[src/rtl/host_mem_dma.sv]
// host_mem_dma
//   Host-side burst engine for the host port of the data memory. One command
//   (write or read, base word address, length) becomes a run of single-word
//   memory accesses, at most one per cycle.
//     write: words arriving on the write stream are written to consecutive addresses
//     read : consecutive addresses are read and sent out on the read stream
//
// Handshake rule for every stream in this block: a transfer happens on a rising
// clock edge where valid and ready are both high. A source holds valid and its
// payload stable until that edge, and ready may depend combinationally on state.
//
// Ports
//   i_sys_clk, i_sys_rst          clock; synchronous active-low reset
//   i_cmd_*, o_cmd_ready          command channel (len 0 = no-op, >1024 clipped)
//   i_wdata*, o_wdata_ready       write stream into the memory
//   o_rdata*, i_rdata_ready       read stream out of the memory (registered)
//   o_host_*, i_host_dout         memory host port (combinational read, latency 0)
//   o_busy, o_done                not idle / one-cycle end-of-command pulse
//   o_dbg_state                   current FSM state (0 idle, 1 wr, 2 rd, 3 done)
module host_mem_dma #(
  parameter int WORD_LEN = 32,
  parameter int ADDR_W   = 10,
  parameter int LEN_W    = 11
) (
  input  logic                i_sys_clk,
  input  logic                i_sys_rst,
  input  logic                i_cmd_valid,
  output logic                o_cmd_ready,
  input  logic                i_cmd_wr,
  input  logic [ADDR_W-1:0]   i_cmd_addr,
  input  logic [LEN_W-1:0]    i_cmd_len,
  input  logic                i_wdata_valid,
  output logic                o_wdata_ready,
  input  logic [WORD_LEN-1:0] i_wdata,
  output logic                o_rdata_valid,
  input  logic                i_rdata_ready,
  output logic [WORD_LEN-1:0] o_rdata,
  output logic                o_rdata_last,
  output logic                o_host_mem_wr_en,
  output logic                o_host_mem_rd_en,
  output logic [ADDR_W-1:0]   o_host_addr,
  output logic [WORD_LEN-1:0] o_host_din,
  input  logic [WORD_LEN-1:0] i_host_dout,
  output logic                o_busy,
  output logic                o_done,
  output logic [1:0]          o_dbg_state
);

  typedef enum logic [1:0] {
    S_IDLE = 2'd0,
    S_WR   = 2'd1,
    S_RD   = 2'd2,
    S_DONE = 2'd3
  } state_t;

  // Largest burst is one pass over the whole memory.
  localparam logic [LEN_W-1:0] MAX_LEN = LEN_W'(1 << ADDR_W);

  state_t              state, state_nx;
  logic [ADDR_W-1:0]   addr;
  logic [LEN_W-1:0]    rem;
  logic [WORD_LEN-1:0] rdata_q;
  logic                rdata_valid_q;
  logic                rdata_last_q;
  logic                done_q;

  logic [LEN_W-1:0]    len_clip;
  logic                cmd_fire;
  logic                wr_beat;
  logic                issue;
  logic                consume;

  assign len_clip = (i_cmd_len > MAX_LEN) ? MAX_LEN : i_cmd_len;
  assign cmd_fire = (state == S_IDLE) && i_cmd_valid;
  assign wr_beat  = (state == S_WR) && i_wdata_valid;
  // A new read may be issued when the output register is empty or is being
  // emptied this cycle, which gives one word per cycle under full ready.
  assign issue    = (state == S_RD) && (rem != '0) && (!rdata_valid_q || i_rdata_ready);
  assign consume  = rdata_valid_q && i_rdata_ready;

  always_comb begin
    state_nx         = state;
    o_cmd_ready      = 1'b0;
    o_wdata_ready    = 1'b0;
    o_host_mem_wr_en = 1'b0;
    o_host_mem_rd_en = 1'b0;
    o_host_addr      = '0;
    o_host_din       = '0;
    case (state)
      S_IDLE: begin
        o_cmd_ready = 1'b1;
        if (i_cmd_valid) begin
          if (len_clip == '0)  state_nx = S_DONE;
          else if (i_cmd_wr)   state_nx = S_WR;
          else                 state_nx = S_RD;
        end
      end
      S_WR: begin
        o_wdata_ready    = 1'b1;
        o_host_mem_wr_en = i_wdata_valid;
        o_host_addr      = addr;
        o_host_din       = i_wdata;
        if (i_wdata_valid && (rem == LEN_W'(1))) state_nx = S_DONE;
      end
      S_RD: begin
        o_host_mem_rd_en = issue;
        if (issue) o_host_addr = addr;
        // The burst ends once the word flagged last leaves the output register.
        if (consume && rdata_last_q) state_nx = S_DONE;
      end
      S_DONE: begin
        state_nx = S_IDLE;
      end
      default: state_nx = S_IDLE;
    endcase
  end

  always_ff @(posedge i_sys_clk) begin
    if (!i_sys_rst) begin
      state         <= S_IDLE;
      addr          <= '0;
      rem           <= '0;
      rdata_q       <= '0;
      rdata_valid_q <= 1'b0;
      rdata_last_q  <= 1'b0;
      done_q        <= 1'b0;
    end else begin
      state  <= state_nx;
      // done_q is high exactly while the FSM sits in DONE.
      done_q <= (state_nx == S_DONE);
      if (cmd_fire) begin
        addr <= i_cmd_addr;
        rem  <= len_clip;
      end
      if (wr_beat) begin
        addr <= addr + ADDR_W'(1);
        rem  <= rem - LEN_W'(1);
      end
      if (issue) begin
        rdata_q       <= i_host_dout;
        rdata_valid_q <= 1'b1;
        rdata_last_q  <= (rem == LEN_W'(1));
        addr          <= addr + ADDR_W'(1);
        rem           <= rem - LEN_W'(1);
      end else if (consume) begin
        rdata_valid_q <= 1'b0;
        rdata_last_q  <= 1'b0;
      end
    end
  end

  assign o_rdata       = rdata_q;
  assign o_rdata_valid = rdata_valid_q;
  assign o_rdata_last  = rdata_last_q;
  assign o_done        = done_q;
  assign o_busy        = (state != S_IDLE);
  assign o_dbg_state   = state;

endmodule

[config.mk]
export PLATFORM = asap7
export DESIGN_NAME = host_mem_dma
export DESIGN_NICKNAME = d
export VERILOG_FILES = /design/src/rtl/host_mem_dma.sv
export SDC_FILE = /design/constraint.sdc
export NUM_CORES = 1
export LEC_CHECK = 0
export BUFFER_PORTS_ARGS = -buffer_cell BUFx2_ASAP7_75t_R
export CAP_MARGIN = 5
export CORE_MARGIN = 1
export CORE_UTILIZATION = 50
export CORNER = BC
export DETAILED_ROUTE_END_ITERATION = 8
export PLACE_DENSITY = 0.84
export SLEW_MARGIN = 20
export SYNTH_ARGS = -nofsm -noshare
export SYNTH_HDL_FRONTEND = slang
export SYNTH_SLANG_ARGS = --single-unit
[constraint.sdc]
# times in ps, capacitances in fF
create_clock -name i_sys_clk -period 370 [get_ports i_sys_clk]
set_input_delay 37 -clock i_sys_clk [delete_from_list [all_inputs] [get_ports i_sys_clk]]
set_output_delay 37 -clock i_sys_clk [all_outputs]
set_load 0.5 [all_outputs]
[asap7_excerpts/config.mk]
# Some lines of asap7/config.mk
# The design's config.mk overrides what is set with ?=.
export DONT_USE_CELLS          = *x1p*_ASAP7* *xp*_ASAP7*
export DONT_USE_CELLS          += SDF* ICG*
export IO_PLACER_H             ?= M4
export IO_PLACER_V             ?= M5
export MIN_ROUTING_LAYER       ?= M2
export MIN_CLK_ROUTING_LAYER   ?= M4
export MAX_ROUTING_LAYER       ?= M7
[asap7_excerpts/tech.lef]
# Some lines of asap7/lef/asap7_tech_1x_201209.lef
LAYER M2
  TYPE ROUTING ;
  DIRECTION HORIZONTAL ;
  WIDTH 0.018 ;
  PITCH 0.045 0.036 ;
END M2
LAYER M3
  TYPE ROUTING ;
  DIRECTION VERTICAL ;
  PITCH 0.036 ;
  WIDTH 0.018 ;
END M3
LAYER M4
  TYPE ROUTING ;
  DIRECTION HORIZONTAL ;
  PITCH 0.048 ;
  WIDTH 0.024 ;
END M4
LAYER M5
  TYPE ROUTING ;
  DIRECTION VERTICAL ;
  PITCH 0.048 ;
  WIDTH 0.024 ;
END M5
LAYER M6
  TYPE ROUTING ;
  DIRECTION HORIZONTAL ;
  PITCH 0.064 ;
  WIDTH 0.032 ;
END M6
LAYER M7
  TYPE ROUTING ;
  DIRECTION VERTICAL ;
  PITCH 0.064 ;
  WIDTH 0.032 ;
  TYPE ROUTING ;
  DIRECTION VERTICAL ;
END M7
# Some lines of asap7/lef/asap7sc7p5t_28_R_1x_220121a.lef
SITE asap7sc7p5t
  CLASS CORE ;
  SIZE 0.054 BY 0.270 ;
END asap7sc7p5t
[asap7_excerpts/setRC.tcl]
# Some lines of asap7/setRC.tcl
# Resistance in kohm and capacitance in fF, per um of wire. Final timing uses extracted values instead.
set_layer_rc -layer M2 -resistance 4.62311E-02 -capacitance 1.84542E-01
set_layer_rc -layer M3 -resistance 3.63251E-02 -capacitance 1.53955E-01
set_layer_rc -layer M4 -resistance 2.03083E-02 -capacitance 1.89434E-01
set_layer_rc -layer M5 -resistance 1.93005E-02 -capacitance 1.71593E-01
set_layer_rc -layer M6 -resistance 1.18619E-02 -capacitance 1.76146E-01
set_layer_rc -layer M7 -resistance 1.25311E-02 -capacitance 1.47030E-01
set_wire_rc -signal -resistance 3.23151E-02 -capacitance 1.73323E-01
set_wire_rc -clock -resistance 5.13971E-02 -capacitance 1.44549E-01
[asap7_excerpts/cells.lib]
/* An excerpt, not the whole library; the values are those that the flow read. It holds, for a
   selection of cell families, the type with the most total area after synthesis of the first run.
   It also covers part of the worst setup path after layout of the first run. Delay tables are given
   for some arcs of that path, cut to the rows and columns near its slews and loads. Of an arc's
   conditions, only those that set its delay on the path are kept. Further tables are examples, with
   their first few index points only. All files have the units and conditions of the first.
   Everything else is left out. */
/* asap7/lib/NLDM/asap7sc7p5t_INVBUF_RVT_FF_nldm_220122.lib.gz */
library (asap7sc7p5t_INVBUF_RVT_FF_nldm_211120) {
  delay_model : table_lookup;
  capacitive_load_unit (1,ff);
  leakage_power_unit : "1pW";
  time_unit : "1ps";
  voltage_unit : "1V";
  nom_temperature : 0;
  nom_voltage : 0.77;
  operating_conditions (PVT_0P77V_0C) {
    process : 1;
    temperature : 0;
    voltage : 0.77;
  }
  lu_table_template (delay_template_7x7_x1) {
    variable_1 : input_net_transition;
    variable_2 : total_output_net_capacitance;
  }
  cell (BUFx2_ASAP7_75t_R) {
    area : 0.0729;
    pin (Y) {
      direction : output;
      function : "A";
      timing () {
        related_pin : "A";
        timing_sense : positive_unate;
        timing_type : combinational;
        cell_rise (delay_template_7x7_x1) {
          index_1 ("5, 10, 20");
          index_2 ("1.44, 2.88");
          values ( \
            "12.833, 15.1458", \
            "14.375, 16.6819", \
            "17.1077, 19.4002" \
          );
        }
      }
    }
    pin (A) {
      direction : input;
      capacitance : 0.577042;
    }
  }
  cell (INVx5_ASAP7_75t_R) {
    area : 0.10206;
    pin (Y) {
      direction : output;
      function : "!A";
      timing () {
        related_pin : "A";
        timing_sense : negative_unate;
        timing_type : combinational;
        cell_rise (delay_template_7x7_x1) {
          index_1 ("80, 160, 320");
          index_2 ("2.88, 5.76");
          values ( \
            "13.8298, 18.3732", \
            "19.0546, 25.2255", \
            "26.9671, 35.004" \
          );
        }
      }
    }
    pin (A) {
      direction : input;
      capacitance : 3.22842;
    }
  }
}
/* asap7/lib/NLDM/asap7sc7p5t_OA_RVT_FF_nldm_211120.lib.gz */
library (asap7sc7p5t_OA_RVT_FF_nldm_211120) {
  lu_table_template (delay_template_7x7_x1) {
    variable_1 : input_net_transition;
    variable_2 : total_output_net_capacitance;
  }
  cell (OA211x2_ASAP7_75t_R) {
    area : 0.11664;
    leakage_power () {
      value : 109.87;
    }
    pin (Y) {
      direction : output;
      function : "(A1 * B * C) + (A2 * B * C)";
      timing () {
        related_pin : "C";
        timing_sense : positive_unate;
        timing_type : combinational;
        when : "(A1 * !A2 * B)";
        cell_rise (delay_template_7x7_x1) {
          index_1 ("20, 40");
          index_2 ("1.44, 2.88");
          values ( \
            "22.3236, 25.1895", \
            "24.4322, 27.3578" \
          );
        }
      }
    }
    pin (A1) {
      direction : input;
      capacitance : 0.541166;
    }
    pin (A2) {
      direction : input;
      capacitance : 0.570419;
    }
    pin (B) {
      direction : input;
      capacitance : 0.437017;
    }
    pin (C) {
      direction : input;
      capacitance : 0.447261;
    }
  }
}
/* asap7/lib/NLDM/asap7sc7p5t_SIMPLE_RVT_FF_nldm_211120.lib.gz */
library (asap7sc7p5t_SIMPLE_RVT_FF_nldm_250407) {
  lu_table_template (delay_template_7x7) {
    variable_1 : input_net_transition;
    variable_2 : total_output_net_capacitance;
  }
  cell (AND2x2_ASAP7_75t_R) {
    area : 0.08748;
    pin (Y) {
      direction : output;
      function : "(A * B)";
      timing () {
        related_pin : "A";
        timing_sense : positive_unate;
        timing_type : combinational;
        cell_rise (delay_template_7x7) {
          index_1 ("10, 20, 40");
          index_2 ("23.04, 46.08");
          values ( \
            "45.7243, 76.1816", \
            "47.51, 77.9639", \
            "50.2666, 80.7151" \
          );
        }
      }
    }
    pin (A) {
      direction : input;
      capacitance : 0.565527;
    }
    pin (B) {
      direction : input;
      capacitance : 0.577011;
    }
  }
  cell (AND3x1_ASAP7_75t_R) {
    area : 0.08748;
    cell_leakage_power : 64.4823;
    leakage_power () {
      value : 64.4823;
    }
    pin (Y) {
      direction : output;
      function : "(A * B * C)";
    }
    pin (A) {
      direction : input;
      capacitance : 0.653322;
    }
    pin (B) {
      direction : input;
      capacitance : 0.612447;
    }
    pin (C) {
      direction : input;
      capacitance : 0.645417;
    }
  }
  cell (NOR2x1_ASAP7_75t_R) {
    area : 0.08748;
    pin (Y) {
      direction : output;
      function : "(!A * !B)";
      timing () {
        related_pin : "B";
        timing_sense : negative_unate;
        timing_type : combinational;
        cell_rise (delay_template_7x7) {
          index_1 ("40, 80");
          index_2 ("0.72, 1.44");
          values ( \
            "11.4874, 15.1058", \
            "14.5919, 19.3293" \
          );
        }
      }
    }
    pin (A) {
      direction : input;
      capacitance : 1.08944;
    }
    pin (B) {
      direction : input;
      capacitance : 1.10419;
    }
  }
  cell (OR3x1_ASAP7_75t_R) {
    area : 0.08748;
    cell_leakage_power : 72.8067;
    leakage_power () {
      value : 72.8067;
    }
    pin (Y) {
      direction : output;
      function : "(A) + (B) + (C)";
    }
    pin (A) {
      direction : input;
      capacitance : 0.653695;
    }
    pin (B) {
      direction : input;
      capacitance : 0.613187;
    }
    pin (C) {
      direction : input;
      capacitance : 0.646268;
    }
  }
}
/* asap7/lib/NLDM/asap7sc7p5t_SEQ_RVT_FF_nldm_220123.lib */
library (asap7sc7p5t_SEQ_RVT_FF_nldm_220123) {
  lu_table_template (delay_template_7x7) {
    variable_1 : input_net_transition;
    variable_2 : total_output_net_capacitance;
  }
  power_lut_template (passive_power_template_7x1) {
    variable_1 : input_transition_time;
  }
  cell (DFFHQNx1_ASAP7_75t_R) {
    area : 0.2916;
    leakage_power () {
      value : 150.698;
    }
    pin (QN) {
      direction : output;
      function : "IQN";
      timing () {
        related_pin : "CLK";
        timing_sense : non_unate;
        timing_type : rising_edge;
        cell_fall (delay_template_7x7) {
          index_1 ("20, 40, 80");
          index_2 ("5.76, 11.52, 23.04, 46.08");
          values ( \
            "54.6668, 69.46, 96.7046, 150.123", \
            "58.5865, 73.3693, 100.627, 154.045", \
            "63.7651, 78.5317, 105.809, 159.231" \
          );
        }
      }
    }
    pin (CLK) {
      direction : input;
      capacitance : 0.52201;
      internal_power () {
        when : "(!D * !QN)";
        fall_power (passive_power_template_7x1) {
          index_1 ("5, 10");
          values ( \
            "0.729938, 0.724046" \
          );
        }
      }
    }
    pin (D) {
      direction : input;
      capacitance : 0.62135;
    }
    ff (IQN,IQNN) {
      clocked_on : "CLK";
      next_state : "!D";
    }
  }
}
* Word level (Yosys, flattened, before mapping) *
Index checks and enable logic that the tools add are counted.

storage, ports and cells
  register bits after elaboration = 58
  input port bits = 91
  word-level logic and storage cells = 53
  output and inout bits = 84

cells by class
  equality and inequality tests = 5
  add/sub/neg operators = 2
  mux-type cells = 23
  order comparisons = 1
  reductions and logical operators = 15

operators by type and width
  kind                                                    number
  two-way mux 11 bit                                      4
  two-way mux 10 bit                                      4
  two-way mux 32 bit                                      1
  case mux 10 bit (2 select lines)                        1
  == test 11 x 1 -> 1 bit (second input constant)         1
  greater-than comparator 11 bit (second input constant)  1
  zero test 11 bit                                        1
  nonzero test 11 bit                                     1
  subtractor 11 x 1 -> 11 bit (second input constant)     1
  adder 10 x 1 -> 10 bit (second input constant)          1
  two-way mux 2 bit                                       5
  case mux 2 bit (4 select lines)                         1
  logical AND 1 bit                                       7
  two-way mux 1 bit                                       7
  == test 2 bit (second input constant)                   3
  nonzero test 2 bit                                      2
  nonzero test 3 bit                                      1
  == test 2 x 1 -> 1 bit (second input constant)          1
  zero test 2 bit                                         1
  zero test 1 bit                                         1
  logical OR 1 bit                                        1

* Longest topological paths before layout *
Gate-level depths: netlist of the first run.

  depth in word-level cells = 7
  depth in mapped cells = 8
  depth with buffers taken out = 6

* Worst setup path after synthesis of the first run *
No wires, ideal clock.

  kind = reg-to-reg
  start point = register rem[5]
  end point = register addr[9]
  data required time = 354.9 ps
  stages on the path, launching flop included = 7
  arrival time = 190.7 ps
  slack = 164.2 ps
  library setup time = 15.1 ps
  path buffers = 1
  clock period less this slack = 205.8 ps
  cell sequence = DFFHQNx1 -> AND4x2 -> AND3x1 -> BUFx3 -> OA21x2 -> OA31x2 -> OA31x2

between the ends
  longest elaborated chain between the ends = 4
  elaborated cells between the ends (all ways) = 5
  those cells by class = 1 x mux; 4 x reduce/logical

ends and longest elaborated chain
  item                                                                       RTL line  source
  start, declared                                                            61        logic [LEN_W-1:0] rem;
  start signal, assigned                                                     133       rem <= len_clip;
  start signal, assigned                                                     137       rem <= rem - LEN_W'(1);
  start signal, assigned                                                     144       rem <= rem - LEN_W'(1);
  nonzero test 11 bit *                                                      78        assign issue = (state == S_RD) && (rem != '0) && (!rdata_valid_q || i_rdata_ready);
  logical AND 1 bit * (2 in a row)                                           78
  nonzero test 3 bit (no source line) or two-way mux 10 bit (tied branches)  --
  end signal, assigned                                                       132       addr <= i_cmd_addr;
  end signal, assigned                                                       136       addr <= addr + ADDR_W'(1);
  end signal, assigned                                                       143       addr <= addr + ADDR_W'(1);
  end, declared                                                              60        logic [ADDR_W-1:0] addr;

Mark *: on every way between the ends. The rest lies on a longest branch, timed or not.
A chain may end at the register's enable or synchronous reset.

* Worst setup path in the final report of the first run *
  start point = register state[1], in the netlist o_dbg_state[1]
  end point = output o_host_addr[7]

between the ends
  longest elaborated chain between the ends = 5
  elaborated cells between the ends (all ways) = 6
  those cells by class = 2 x eq/ne; 2 x mux; 2 x reduce/logical

ends and longest elaborated chain
  item                                RTL line  source
  start, declared                     59        state_t state, state_nx;
  start signal, assigned              128       state <= state_nx;
  == test 2 bit                       78, 89
  logical AND 1 bit (2 in a row)      78
  two-way mux 10 bit                  107       if (issue) o_host_addr = addr;
  case mux 10 bit (2 select lines) *  89        case (state)
  end, declared                       41        output logic [ADDR_W-1:0] o_host_addr,

Marks and branches as above.

* Use of the excerpt's cells after synthesis of the first run *
cells by type
  cell                           number  total area (sq um)
  DFFHQNx1                       58      16.913
  OA211x2                        39      4.549
  AND3x1                         42      3.674
  OR3x1                          40      3.499
  NOR2x1                         24      2.100
  BUFx2                          23      1.677
  AND2x2                         15      1.312
  INVx5                          1       0.102
  types not in the excerpt (33)  159     15.134
  all cells                      401     48.960

* Cell delays on the worst setup path of the routed design of the first run *
Extracted parasitics: loads include the wires, and delays are computed at the effective capacitance, not at the whole load.

start of the path
  kind = reg-to-output
  clock arrival at the launching flip-flop = 42.9 ps

arcs
  cell      pins       edge in and out  input wire delay (ps)  input slew (ps)  fanout  load (fF)  cell delay (ps)  output arrival (ps)
  DFFHQNx1  CLK -> QN  rise -> fall     0.0                    21.0             14      14.34      75.5             118.4
  INVx5     A -> Y     fall -> rise     0.9                    82.8             6       4.33       16.2             135.5
  OA211x2   C -> Y     rise -> rise     0.3                    20.7             3       2.50       24.4             160.2
  AND2x2    A -> Y     rise -> rise     0.1                    14.3             35      26.50      44.2             204.6
  NOR2x2    A -> Y     rise -> fall     11.2                   96.3             10      12.45      42.2             258.1
  NOR2x1    B -> Y     fall -> rise     2.7                    55.7             1       0.69       12.5             273.3
  BUFx2     A -> Y     rise -> rise     0.1                    16.3             1       0.61       14.8             288.1

end of the path
  arrival time = 288.2 ps
  data required time = 333.0 ps
  slack = 44.8 ps

==> reports/qor.yml, run 1 <==
cp_max_fo: 35
yosysWarnings: 1
ys_top_cells_by_area: "DFFHQNx1 (35%), OA211x2 (9.3%), AND3x1 (7.5%)"
max_freq_mhz: 3080
first_iter_violations: 180
grt_max_degree: 59
cts-root-buf: "BUFx2"
relSlewSlack_pct: 57.4
routedWlPerCell_um: 1.97
wl_m4_um: 179
grt_pass1_wl_um: 1910
hold_buffers: 0
syn_inst: 401
async_flop_share_pct: 0
htree_num_levels: 3
netlist.area_leader.share_pct: 34.5
max_cap_viol_count: 0
clkTransAtPathRegs_ps: 21
seq_area_frac_synth_pct: 34.5
hold_viol_final: 0
grt.total_usage_pct: 10.3
synthSimpleGateAreaFrac_pct: 28.4
post-route-min-period_ps: 325
ctsResizeCount: 0
io_pins: 175
dp_slack_ps: 97.2
viasPerCell: 7.10
grt_pass1_vias: 4263
wl_m3_um: 527
whs_ps: 7.63
clk_latency_ps: 43
regArea_um2: 16.9
required_ps: 333
num_vias: 4489
n_antenna_cell: 0
finalCritPeriodShare_pct: 87.9
yosysMostFrequentCell: "DFFHQNx1"
wl_m2_um: 417
worst_ir_drop_vdd_mv: 3.56
synth_ff_type: "DFFHQNx1"
grt_overflow: 0
clock_sinks: 58
p_leak_nw: 38.9
drive_above_1_share_pct: 50.0
drtAntennaViolNets: 0
synth-seq-cells: 58
syn_to_final_growth_pct: 28.0
core.rowCount: 36
cts_tree: "done"
synthTopCellsByCount: "DFFHQNx1 (58), INVx1 (54), AND3x1 (42)"
synth_comb_area_leader: "simple AND/OR/NAND/NOR gates"
die_w_um: 11.9
fin_ws_ps: 44.8
startpoint_type: "register"
finalClockSkew_ps: 3.35
nNetsFinal: 647
start_util_pct: 51.3
finalSetupTns_ps: 0
rrSetupSlack_ps: 116
die_h_um: 11.9
run_status: "finished clean"
synth_xor_area_share_pct: 0.655
grt_setup_unrepaired: "false"
cp_data_arrival_time_ps: 288
hold_class: "in -> reg"
finalSetupViolCount: 0
endpoint_kind: "output pin"
totalWireLength_um: 1250
core_area_um2: 95.5
multi_input_area_um2: 26.5
synth_compound_area_share_pct: 25.2
synthAdderAreaFrac_pct: 0
nFillCells: 537
synth_cell_types: 41
worst_pin_slew_ps: 136
hpwl_um: 941
synth_nets: 492
routabilityCongestion: 0.566
clockBufferDepth: 2
slew_violations: 0
avgSynthCellArea_um2: 0.122
portBuffers: 174
numCtsBuffers: 9
syn-cell-area_um2: 49.0
criticalPathCategory: "reg -> out"
synth_top_cell_by_area: "DFFHQNx1"
powerDensity_nw_per_um2: 11500
die_area_um2: 141
firstDrtPassIters: 4
cts_setup_buffers: 0
drcViolationCount: 0
## layer usage
| layer | vias up | track usage, % | share of wire, % |
|---|---|---|---|
| M1 | 1726 | - | - |
| M2 | 2236 | 23.9 | 33 |
| M3 | 395 | 18.7 | 42 |
| M4 | 128 | 3.35 | 14 |
| M5 | 2 | 5.09 | 9.8 |
| M6 | 2 | 0 | 0 |
| M7 | - | 0 | 0 |
## where the power goes
group | internal, mW | switching [mW]
sequential | 0.278 | 0.0229
combinational | 0.125 | 0.127
clock | 0.0831 | 0.0855
total | 0.486 | 0.235
## sequential cells by signal, summed over array words and instances (netlist names)
register       cells
addr              10
o_dbg_state        2
o_done             1
o_rdata           32
o_rdata_last       1
o_rdata_valid      1
rem               11
## path summary, 6_finish.rpt
check / startpoint / to / cells after the start
worst min register to register: rem[10] / rem[10] / 2
worst max register to register: o_dbg_state[1] / o_rdata[22] / 5
worst min-delay path: i_cmd_len[10] / rem[10] / 3
worst max-delay path: o_dbg_state[1] / o_host_addr[7] / 6
## critical path, stage by stage (launching register included)
cell	delay [ps]
DFFHQNx1	75
INVx5	16
OA211x2	24
AND2x2	44
NOR2x2	42
NOR2x1	13
BUFx2	15
## stage by stage
| step | instance area [µm²] | cells | utilization (%) | total power, mW |
|---|---|---|---|---|
| 6_report | 62.7 | 632 | 65.6 | 0.721 |
| 5_1_grt | 62.7 | 632 | 65.6 | 0.743 |
| 4_1_cts | 62.7 | 632 | 65.6 | 0.722 |
| 3_5_place_dp | 61.2 | 617 | 64.1 | 0.561 |
| 3_3_place_gp | 61.2 | 617 | 64.1 | 0.559 |
| 2_1_floorplan | 49.0 | 401 | - | 0.509 |
## cell usage in the layout (no fill, tap or decap), types with 2 or more instances in the layout
master    Yosys  routed
AND2x2       15      15
AND3x1       42      42
AND4x1        6       6
AO21x1       14      14
AO221x1       3       3
AO22x1        6       6
AO31x2        2       2
AO32x1       11      11
AOI211x1      3       3
AOI21x1       3       3
BUFx12        0       2
BUFx2        23     185
BUFx3         5       3
DFFHQNx1     58      58
INVx1        54      54
INVx3         2       3
NAND2x1       6       6
NAND2x2       2       2
NOR2x1       24      24
OA211x2      39      39
OA21x2       11      11
OA31x2        4       4
OR2x2         3       3
OR3x1        40      40
OR4x1         3       3
OR5x1         2       2
XNOR2x2       2       2
## layout make-up
type                       instances  share of cell area, %
clock buffer                      14                   2.21
sequential                        58                   27.0
inverter                          58                   4.31
multi-input combinational        252                   42.4
clock inverter                     1                  0.116
tap                               72                   3.35
timing repair buffer             177                   20.7
## logic make-up after synthesis
kind of cell           count (synthesis)
buffers and inverters                 91
XOR/XNOR                               2
flip-flops                            58
AND/OR/NAND/NOR                      149
AO/OA/AOI/OAI                        101
No activity file was read; power rests on OpenSTA's default activity.
==> run 2: changes to the inputs <==
clock period = 410 ps   (was 370 ps; I/O delays follow)
==> run 2 against run 1 <==
Final cell count is the same. Critical path depth is the same. Die area unchanged. Sequential share of layout area did not move. Hold slack better by 6.5 ps. Sequential power fell by 10%. Flip-flop and latch count is the same. Global-route usage increased by 0.092 points. Setup slack improved by 41 ps. Combinational power decreased by 9.5%. Register-to-register slack better by 22 ps. Largest cell class unchanged.
==> reports/qor.yml, run 2 (synthesis results as in run 1) <==
worst_ir_drop_vdd_mv: 4.00  # was 3.56 mV
core.rowCount: 36  # unchanged
n_antenna_cell: 0  # unchanged
cp_max_fo: 35  # unchanged
fin_ws_ps: 85.4  # was 44.8 ps
htree_num_levels: 3  # unchanged
grtUsagem2_pct: 24.1  # was 23.9%
clk_latency_ps: 44  # was 43 ps
grt_overflow: 0  # unchanged
dp_cells: 617  # unchanged
grt_pass1_wl_um: 1900  # was 1910 µm
startpoint_type: "register"  # unchanged
hold_path_depth: 3  # unchanged
numCtsBuffers: 9  # unchanged
nNetsFinal: 647  # unchanged
relSlewSlack_pct: 55.8  # was 57.4%
cts_setup_buffers: 0  # unchanged
hpwl_um: 951  # was 941 µm
cts_tree: "done"  # unchanged
first_iter_violations: 181  # was 180
syn_to_final_growth_pct: 28.0  # unchanged
post-route-min-period_ps: 325
placed_cell_area_um2: 61.2  # unchanged
final_util_pct: 65.6  # unchanged
die_w_um: 11.9  # unchanged
largest_reg_flops: 32  # unchanged
grt_util_m4_pct: 3.35  # unchanged
grt_setup_unrepaired: "false"  # unchanged
totalWireLength_um: 1260  # was 1250 µm
routabilityCongestion: 0.551  # was 0.566
max_cap_viol_count: 0  # unchanged
cts-root-buf: "BUFx2"  # unchanged
use_m3_pct: 18.9  # was 18.7%
required_ps: 369  # was 333 ps
routedWlPerCell_um: 2.00  # was 1.97 µm
mostFrequentLayoutCells: "BUFx2 (185), DFFHQNx1 (58), INVx1 (54), AND3x1 (42), OR3x1 (40)"  # unchanged
layout_commonest_cell: "BUFx2"  # unchanged
io_pins: 175  # unchanged
ctsResizeCount: 0  # unchanged
firstDrtPassIters: 4  # unchanged
p_leak_nw: 38.9  # unchanged
clock_sinks: 58  # unchanged
start_util_pct: 51.3  # unchanged
core_area_um2: 95.5  # unchanged
hold_buffers: 0  # unchanged
drtAntennaViolNets: 0  # unchanged
num_vias: 4517  # was 4489
criticalPathCategory: "reg -> out"  # unchanged
max_freq_mhz: 3080
endpoint_kind: "output pin"  # unchanged
powerDensity_nw_per_um2: 10400  # was 11500 nW/µm²
clkTransAtPathRegs_ps: 20  # was 21 ps
viasPerCell: 7.15  # was 7.10
hold_class: "in -> reg"  # unchanged
die_area_um2: 141  # unchanged
drcViolationCount: 0  # unchanged
hold_viol_final: 0  # unchanged
grt.total_usage_pct: 10.4  # was 10.3%
drive_above_1_share_pct: 50.0  # unchanged
post-route-cell-area_um2: 62.7  # unchanged
reg2regPathDepth: 6  # was 5
finalSetupViolCount: 0  # unchanged
fin_cells: 632  # unchanged
finalCritPeriodShare_pct: 79.2
busiest_layer: "M2"  # unchanged
run_status: "finished clean"  # unchanged
cp_data_arrival_time_ps: 284  # was 288 ps
finalClockSkew_ps: 3.61  # was 3.35 ps
die_h_um: 11.9  # unchanged
dp_slack_ps: 134  # was 97.2 ps
finalSetupTns_ps: 0  # unchanged
clockBufferDepth: 2  # unchanged
portBuffers: 174  # unchanged
worst_pin_slew_ps: 141  # was 136 ps
slew_violations: 0  # unchanged
grt_pass1_vias: 4145  # was 4263
grt_max_degree: 59  # unchanged
-- run 2: cell counts in the layout (fill, tap and decap cells not counted) --
Identical to the previous run, type by type.
-- run 2: path summary, 6_finish.rpt --
| check | slack, ps | endpoint | start |
|---|---|---|---|
| worst max register to register | 138 | rem[0] | o_dbg_state[1] |
| worst max-delay path | 85 | o_host_addr[9] | o_dbg_state[1] |
| worst min-delay path | 14 | rem[10] | i_cmd_len[10] |
| worst min register to register | 44 | rem[10] | rem[10] |
-- run 2: through the flow --
stage / hold slack (ps) / total power, mW
2_1_floorplan: 42.0 / 0.460
5_1_grt: 11.4 / 0.670
3_5_place_dp: 43.9 / 0.507
4_1_cts: 12.5 / 0.652
3_3_place_gp: 43.8 / 0.503
6_report: 14.2 / 0.651
-- run 2: metal layers --
layer / vias to the layer above / routed length [µm] / part of all wire, %
M6: 2 / 0 / 0
M5: 2 / 121 / 9.6
M3: 396 / 545 / 43
M2: 2257 / 440 / 35
M4: 134 / 156 / 12
M7: - / 0 / 0
M1: 1726 / - / -
-- run 2: power by group --
group | total [mW] | switching (mW) | internal (mW)
combinational | 0.228 | 0.115 | 0.113
sequential | 0.271 | 0.0209 | 0.251
clock | 0.152 | 0.0771 | 0.0749
-- run 2: area by class of cell --
cell class                 instances  area (µm²)
multi-input combinational        252        26.5
tap                               72        2.10
timing repair buffer             177        12.9
clock buffer                      14        1.39
clock inverter                     1      0.0729
sequential                        58        16.9
fill                             533        32.9
inverter                          58        2.70
-- run 2: critical path, cell delays in order, from the launching register on --
cell,delay (ps)
DFFHQNx1,76
INVx5,16
OA211x2,24
AND2x2,45
NOR2x2,41
NOR2x1,14
BUFx2,16
==> run 3: changes to the inputs <==
CORE_UTILIZATION = 44   (was 50)
PLACE_DENSITY = 0.78   (was 0.84)
clock period = 260 ps   (was 410 ps; I/O delays follow)
==> run 3 against run 2 <==
Flip-flop and latch count unchanged. Clock skew decreased by 0.17 ps. Non-clock buffer count is 16 higher. Combinational power increased by 70%. Die area increased by 11%. Critical path type unchanged. Design area increased by 3.1%. Clock-buffer cell count is 2 lower. Routed wire length up 1.6%. Critical endpoint is now o_host_mem_rd_en. Final cell count grew 3.3%. Global-route usage shrank 0.82 points. Utilization down 5.5 points. Largest power group unchanged.
==> reports/qor.yml, run 3 (synthesis results as in run 1) <==
cts_tree: "done"  # unchanged
clock_sinks: 58  # unchanged
max_cap_viol_count: 0  # unchanged
die_w_um: 12.5  # was 11.9 µm
max_freq_mhz: 3950
hold_class: "in -> reg"  # unchanged
clk_latency_ps: 45  # was 44 ps
numCtsBuffers: 9  # unchanged
drive_above_1_share_pct: 52.0  # was 50.0%
finalSetupViolCount: 0  # unchanged
fin_cells: 653  # was 632
cts-root-buf: "BUFx2"  # unchanged
die_area_um2: 157  # was 141 µm²
wl_m4_um: 180  # was 156 µm
finalCritPeriodShare_pct: 97.4
worst_pin_slew_ps: 98.5  # was 141 ps
hpwl_um: 976  # was 951 µm
finalClockSkew_ps: 3.44  # was 3.61 ps
grt.total_usage_pct: 9.60  # was 10.4%
htree_num_levels: 3  # unchanged
cp_max_fo: 34  # was 35
hold_viol_final: 0  # unchanged
powerDensity_nw_per_um2: 16900  # was 10400 nW/µm²
syn_to_final_growth_pct: 31.9  # was 28.0%
startpoint_type: "register"  # unchanged
largest_reg_flops: 32  # unchanged
cp_data_arrival_time_ps: 227  # was 284 ps
final_util_pct: 60.1  # was 65.6%
grt_pass1_vias: 4287  # was 4145
dp_slack_ps: 30.2  # was 134 ps
num_vias: 4547  # was 4517
totalWireLength_um: 1280  # was 1260 µm
core_area_um2: 107  # was 95.5 µm²
finalSetupTns_ps: 0  # unchanged
grt_overflow: 0  # unchanged
routabilityCongestion: 0.550  # was 0.551
wl_m3_um: 563  # was 545 µm
io_pins: 175  # unchanged
grt_pass1_wl_um: 2010  # was 1900 µm
p_leak_nw: 40.9  # was 38.9 nW
n_antenna_cell: 0  # unchanged
nNetsFinal: 663  # was 647
post-route-min-period_ps: 253
grt_max_degree: 42  # was 59
relSlewSlack_pct: 69.2  # was 55.8%
routedWlPerCell_um: 1.97  # was 2.00 µm
endpoint_kind: "output pin"  # unchanged
mostFrequentLayoutCells: "BUFx2 (184), DFFHQNx1 (55), INVx1 (54), AND3x1 (42), OR3x1 (40)"  # was BUFx2 (185), DFFHQNx1 (58), INVx1 (54), AND3x1 (42), OR3x1 (40)
criticalPathCategory: "reg -> out"  # unchanged
first_iter_violations: 119  # was 181
die_h_um: 12.5  # was 11.9 µm
layout_commonest_cell: "BUFx2"  # unchanged
required_ps: 234  # was 369 ps
clockBufferDepth: 2  # unchanged
clkTransAtPathRegs_ps: 24  # was 20 ps
slew_violations: 0  # unchanged
worst_ir_drop_vdd_mv: 7.25  # was 4.00 mV
firstDrtPassIters: 4  # unchanged
finalPower_mw: 1.09  # was 0.651 mW
dp_cells: 631  # was 617
start_util_pct: 45.6  # was 51.3%
core.rowCount: 38  # was 36
fin_ws_ps: 6.77  # was 85.4 ps
drtAntennaViolNets: 0  # unchanged
run_status: "finished clean"  # unchanged
portBuffers: 174  # unchanged
viasPerCell: 6.96  # was 7.15
wl_m2_um: 458  # was 440 µm
drcViolationCount: 0  # unchanged
run 3: cell types whose count changed in the layout (fill, tap and decap cells not counted), moves of 2 or more:
| cell | previous run | this run |
|---|---|---|
| INVx5 | 1 | 3 |
| DFFHQNx2 | 0 | 3 |
| DFFHQNx1 | 58 | 55 |
| BUFx3 | 3 | 17 |
run 3: cell type report:
| cell class | instances | area [µm²] |
|---|---|---|
| Fill cell | 597 | 42.9 |
| Multi-Input combinational cell | 252 | 26.5 |
| Sequential cell | 58 | 17.0 |
| Timing Repair Buffer | 193 | 14.4 |
| Inverter | 58 | 2.70 |
| Tap cell | 76 | 2.22 |
| Clock buffer | 12 | 1.44 |
| Clock inverter | 4 | 0.350 |
run 3: final timing paths:
kind / startpoint / to / slack [ps] / cells after the start
min reg2reg: rem[10] / rem[10] / 45 / 2
max reg2reg: o_dbg_state[0] / rem[9] / 26 / 6
min: i_cmd_addr[6] / addr[6] / 4 / 3
max: rem[5] / o_host_mem_rd_en / 7 / 5
run 3: worst max-delay path, stage by stage, from the launching register on:
cell and delay, ps:
DFFHQNx2 52, AND4x2 40, NAND3x2 12, AND2x2 20
BUFx3 26, BUFx2 24
run 3: routing by layer:
| metal | global-route usage [%] | up-vias | share of wire, % |
|---|---|---|---|
| M1 | - | 1760 | - |
| M2 | 21.5 | 2259 | 36 |
| M3 | 17.2 | 416 | 44 |
| M4 | 4.51 | 112 | 14 |
| M5 | 4.22 | 0 | 6.4 |
| M6 | 0 | 0 | 0 |
| M7 | 0 | - | 0 |
run 3: stage by stage:
| step | hold WS [ps] | instance area (µm²) |
|---|---|---|
| after global placement | 43.7 | 62.2 |
| after CTS | 2.66 | 64.1 |
| after floorplan | 28.5 | 49.0 |
| final | 3.71 | 64.6 |
| after global routing | 1.29 | 64.6 |
| after detailed placement | 43.7 | 62.2 |
run 3: power by group:
part | internal [mW] | switching, mW
clock | 0.142 | 0.140
combinational | 0.196 | 0.193
sequential | 0.396 | 0.0266
run 3: timing repair:
action,in CTS,in global routing
endpoints found under the setup margin,10,11
setup buffers,0,5
gates resized for setup,1,2
hold endpoints to repair,1,0
pin swaps,0,2
hold buffers,1,0
